[src/rtl/hazard_flush_controller.sv]
// Load-use / control hazard sequencer for the 16-bit RISC pipeline.
// Optional perf counters (stallCount, flushCount) enabled by HAZARD_PERF_CNT_EN.
module hazard_flush_controller #(
  parameter int unsigned REG_ADDR_W        = 4,
  parameter int unsigned LOAD_STALL_CYCLES = 1,
  parameter int unsigned BRANCH_PENALTY    = 2
) (
  input  logic                  clk,
  input  logic                  rst,
  input  logic [REG_ADDR_W-1:0] id_rs,
  input  logic [REG_ADDR_W-1:0] id_rt,
  input  logic                  id_useRt,
  input  logic                  id_jump,
  input  logic                  ex_memRead,
  input  logic [REG_ADDR_W-1:0] ex_rd,
  input  logic                  ex_braTaken,
  output logic                  pcWrite,
  output logic                  ifidWrite,
  output logic                  ifidFlush,
  output logic                  ctrlFlushSel,
  output logic                  busy
`ifdef HAZARD_PERF_CNT_EN
  ,
  output logic [15:0]           stallCount,
  output logic [15:0]           flushCount
`endif
);

  localparam logic [1:0] S_RUN      = 2'd0;
  localparam logic [1:0] S_LD_STALL = 2'd1;
  localparam logic [1:0] S_BR_FLUSH = 2'd2;

  localparam logic [2:0] LD_INIT = 3'(LOAD_STALL_CYCLES - 1);
  localparam logic [2:0] BR_INIT = 3'(BRANCH_PENALTY - 1);

  logic [1:0] r_state;
  logic [2:0] r_cnt;
  logic [1:0] w_nxt_state;
  logic [2:0] w_nxt_cnt;
  logic       w_loadUse;

  assign w_loadUse = ex_memRead && (ex_rd != '0) &&
                     ((ex_rd == id_rs) || (id_useRt && (ex_rd == id_rt)));

  always_comb begin
    w_nxt_state  = r_state;
    w_nxt_cnt    = r_cnt;
    pcWrite      = 1'b1;
    ifidWrite    = 1'b1;
    ifidFlush    = 1'b0;
    ctrlFlushSel = 1'b0;
    busy         = (r_state != S_RUN);

    case (r_state)
      S_BR_FLUSH: begin
        ifidFlush    = 1'b1;
        ctrlFlushSel = 1'b1;
        w_nxt_cnt    = r_cnt - 3'd1;
        if (r_cnt <= 3'd1) begin
          w_nxt_state = S_RUN;
          w_nxt_cnt   = '0;
        end
      end
      default: begin
        // RUN and LD_STALL share the branch override; a taken branch wins over any stall
        if (ex_braTaken) begin
          ifidFlush    = 1'b1;
          ctrlFlushSel = 1'b1;
          if (BRANCH_PENALTY > 1) begin
            w_nxt_state = S_BR_FLUSH;
            w_nxt_cnt   = BR_INIT;
          end else begin
            w_nxt_state = S_RUN;
            w_nxt_cnt   = '0;
          end
        end else if (r_state == S_LD_STALL) begin
          pcWrite      = 1'b0;
          ifidWrite    = 1'b0;
          ctrlFlushSel = 1'b1;
          w_nxt_cnt    = r_cnt - 3'd1;
          if (r_cnt <= 3'd1) begin
            w_nxt_state = S_RUN;
            w_nxt_cnt   = '0;
          end
        end else if (w_loadUse) begin
          pcWrite      = 1'b0;
          ifidWrite    = 1'b0;
          ctrlFlushSel = 1'b1;
          if (LOAD_STALL_CYCLES > 1) begin
            w_nxt_state = S_LD_STALL;
            w_nxt_cnt   = LD_INIT;
          end
        end else if (id_jump) begin
          ifidFlush = 1'b1;
        end
      end
    endcase

    if (rst) begin
      pcWrite      = 1'b0;
      ifidWrite    = 1'b0;
      ifidFlush    = 1'b1;
      ctrlFlushSel = 1'b1;
      busy         = 1'b0;
      w_nxt_state  = S_RUN;
      w_nxt_cnt    = '0;
    end
  end

  always_ff @(posedge clk) begin
    r_state <= w_nxt_state;
    r_cnt   <= w_nxt_cnt;
  end

`ifdef HAZARD_PERF_CNT_EN
  logic [15:0] r_stallCount;
  logic [15:0] r_flushCount;

  always_ff @(posedge clk) begin
    if (rst) begin
      r_stallCount <= '0;
      r_flushCount <= '0;
    end else begin
      if (!pcWrite && (r_stallCount != '1)) r_stallCount <= r_stallCount + 16'd1;
      if (ctrlFlushSel && (r_flushCount != '1)) r_flushCount <= r_flushCount + 16'd1;
    end
  end

  assign stallCount = r_stallCount;
  assign flushCount = r_flushCount;
`endif

endmodule

[config.mk]
export PLATFORM = asap7
export DESIGN_NAME = hazard_flush_controller
export DESIGN_NICKNAME = d
export VERILOG_FILES = /design/src/rtl/hazard_flush_controller.sv
export SDC_FILE = /design/constraint.sdc
export NUM_CORES = 1
export LEC_CHECK = 0
export BUFFER_PORTS_ARGS = -buffer_cell BUFx2_ASAP7_75t_R
export CAP_MARGIN = 10
export CORE_AREA = 1 1 5.1 5.3
export CORNER = BC
export DETAILED_ROUTE_END_ITERATION = 6
export DIE_AREA = 0 0 6.1 6.3
export PLACE_DENSITY = 0.7
export RECOVER_POWER = 100
export SYNTH_ARGS = -nofsm -noshare
export SYNTH_HDL_FRONTEND = slang
export SYNTH_SLANG_ARGS = --single-unit
export TNS_END_PERCENT = 20
[constraint.sdc]
# times in ps, capacitances in fF
create_clock -name clk -period 432 [get_ports clk]
set_input_delay 21.6 -clock clk [delete_from_list [all_inputs] [get_ports clk]]
set_output_delay 21.6 -clock clk [all_outputs]
set_load 1 [all_outputs]
==> impl_results.md <==
* Cts hold-fix bufs at 0
* Synth Register Bits at 5
* Hold Path Depth at 2
* Worst r2r path cells at 4
* Initial Utilization at 0.407
* M3 Wirelength at roughly 48 microns
* XOR/XNOR Fraction of Synth Area at 0.225
* DR pass1 iterations at 2
* Critical-path cell list: INVx1 -> AND2x2 -> OR3x1 -> AO21x1 -> BUFx2
* Leak at 5.52 nW
* Clock Latency Late Sink at 26 ps
* Pwr Total at about 0.057 mW
* Ys Warns at 1
* RSZ-0062 raised after global routing: no
* WL per Instance at 1.15 microns
* GRT Total Usage at 0.0456
* Worst hold path class: input port to flip-flop
* Total grt overflow at 0
* Fin cells at 105
* CTS tree: done
* WL M2 at 42 microns
* Area delta synth->final at 36.0%
* Crit-path slowest cell: DFFHQNx1
* Final setup viols at 0
* Switching share of power at 0.274
* Fraction of the mapped netlist area in simple logic gates at 0.203
* Nets at 94
* Sequential share of power at 0.343
* Max Clock Skew at approximately 0.90 ps
* Startpoint of the worst hold path: rst
* Routability congestion estimate at 0.500
* RR Startpoint: r_state[1]$_SDFFE_PP0P_
* Die Wd at 6.10 microns
* # Post-CTS Setup Buffers at 0
* Crit path max fanout at 7
* Period utilization at 0.436
* Total CTS buffers at 3
* Largest family of logic cells by synthesized area: compound AO/OA/AOI/OAI gates
* Die Y at around 6.3 microns
* Combinational power share at 0.320
* Max Cap Violations at 0
* I/O Buffers at 22
* Net Count, Synth at 71
* Worst Setup Start Kind: flip-flop
* Placed insts at 101
* Buf/Inv on CP at 2
* Worst VDD drop at about 1.8 mV
* Root buffer cell: BUFx2
* Critical path arrival at 167 ps
* R2R Path End: r_cnt[1]$_SDFFE_PP0P_
* Post-layout min period at 188 ps
* Post-DP HPWL at 107 microns
* Compound-Gate Fraction of Synth Area at 0.240
* Largest net degree at the start of global routing at 10
* WHS Endpoint: r_cnt[1]$_SDFFE_PP0P_
* Clk slew on worst S/H paths at 9 ps
* Design internal power at 0.0413 mW
* Max clock buf depth at 2
* H-Tree Depth at 1
* Slew Viols, Final at 0
* Clock Power Share at 0.337
* Kind of critical path: flip-flop to output port
* FP Rows at 15
* Post-CTS Resized at 0
* M4 WL at 17 microns
* Worst Path Required at 410 ps
* Final hold vios at 0
* Synthesized cell area at 6.68 sq um
* Highest Clock Rate at 5310 MHz
* Synth cell types at 24
* Die Area at ~38 sq um
* Cells after Synth at 53
* Clk sink count at 5
* Vias in the first global route at ~600
* Delay of the slowest critical-path stage at 56 ps
* Syn_area_per_cell at 0.126 sq um
* TNS Setup at 0 ps
* R2r setup slk at 273 ps
* Switch Pwr at 0.0156 mW
* Smallest hold slack at 12.6 ps
* CORE AREA at 16.4 sq um
* Cell family with most CP delay: flip-flops
* Num ports at 23
* # diodes at 0
* DRT Wirelength at 121 microns
* Share of layout cells above drive strength 1 at 0.507
* Post-DRT Antenna Nets at 0
* Slew margin rel. at 0.842
* Seq/Total Area, Yosys at 0.218
* Vias at around 540
* Outcome: finished clean
* Post-synthesis adder-cell area fraction at 0.0197
* Worst setup EP type: output port
* Avg Vias per Cell at 5.13
* Initial drt markers at 4
* Residual DRC at 0
* Power Dens Cells at between 6000 and 7000 mW/mm^2
* Worst-Margin Slew at 50.5 ps
* First-pass GRT wire length at 220 microns
## state kept, by name, indices dropped and copies added (netlist names)
name / count
r_cnt: 3
r_state: 2
## cells in the final DEF, fill, tap and decap left out, types with 2 or more instances in the layout
| cell | instances |
|---|---|
| XNOR2x2 | 4 |
| AND2x2 | 2 |
| INVx1 | 6 |
| AOI211x1 | 2 |
| XNOR2x1 | 4 |
| DFFHQNx1 | 5 |
| AOI21x1 | 4 |
| OR4x1 | 2 |
| NOR2x1 | 2 |
| OA211x2 | 2 |
| AO21x1 | 5 |
| BUFx2 | 26 |
## metal layers
metal,up-vias,GRT usage,share of wire
M7,-,0,0
M6,0,0,0
M5,0,0.0316,0.099
M4,14,0.0378,0.14
M3,40,0.0708,0.40
M2,260,0.0906,0.35
M1,225,-,-
## logic make-up after synthesis
logic type | after synthesis
simple gates | 14
fa+ha+maj | 1
compound gates | 14
xor+xnor | 9
flops | 5
buf+inv | 10
## cells in the mapped netlist
library cell | instances | area (sq um)
AOI211x1 | 2 | 0.350
INVx1 | 6 | 0.262
OR2x2 | 1 | 0.0875
AND4x1 | 1 | 0.102
XNOR2x2 | 4 | 0.642
AND5x1 | 1 | 0.117
NAND2x1 | 1 | 0.0875
AND3x1 | 1 | 0.0875
DFFHQNx1 | 5 | 1.46
AO21x1 | 5 | 0.437
AND2x2 | 2 | 0.175
XOR2x2 | 1 | 0.160
OR4x2 | 1 | 0.117
OR3x1 | 1 | 0.0875
MAJx2 | 1 | 0.131
OR5x1 | 1 | 0.117
XNOR2x1 | 4 | 0.700
BUFx6f | 1 | 0.146
NOR2x1 | 2 | 0.175
BUFx2 | 3 | 0.219
OA211x2 | 2 | 0.233
AO32x1 | 1 | 0.117
AOI21x1 | 4 | 0.467
OR4x1 | 2 | 0.204
## layout make-up
cell class / count / area, sq um
clock buffer: 4 / 0.292
fill: 88 / 7.32
inverter: 6 / 0.262
multi-input combinational: 38 / 4.59
sequential: 5 / 1.46
tap: 30 / 0.875
timing repair buffer: 22 / 1.60
## worst register-to-register path, stage delays in order (launching register included)
cell,delay [ps]
DFFHQNx1,56
XOR2x2,37
NOR2x1,10
OR5x1,35
AOI21x1,10
## stage by stage
step | instance area [sq um] | setup WS [ps] | util
finish | 9.08 | 244 | 0.554
global route | 9.08 | 238 | 0.554
CTS | 9.08 | 243 | 0.554
detailed placement | 8.79 | 260 | 0.536
global placement | 8.79 | 261 | 0.536
floorplan | 6.68 | 280 | -
## how the worst max path moves through the flow
stage / from / to / slack, ps / depth (start not counted)
after floorplan: id_rt[3] / pcWrite / 280 / 6
after CTS: r_state[1]$_SDFFE_PP0P_ / ifidFlush / 243 / 5
after detailed placement: ex_rd[3] / pcWrite / 260 / 7
after global placement: ex_rd[3] / ifidWrite / 261 / 7
final: r_state[1]$_SDFFE_PP0P_ / ifidFlush / 244 / 5
after global routing: r_state[1]$_SDFFE_PP0P_ / ifidFlush / 238 / 5
## power groups by stage
| stage | clock [mW] | sequential, mW | combinational, mW |
|---|---|---|---|
| detailed placement | 0 | 0.0199 | 0.0183 |
| floorplan | 0 | 0.0192 | 0.0138 |
| global route | 0.0205 | 0.0195 | 0.0192 |
| finish | 0.0192 | 0.0195 | 0.0182 |
| global placement | 0 | 0.0199 | 0.0182 |
| CTS | 0.0195 | 0.0195 | 0.0183 |
No activity file was read; power rests on OpenSTA's default activity.
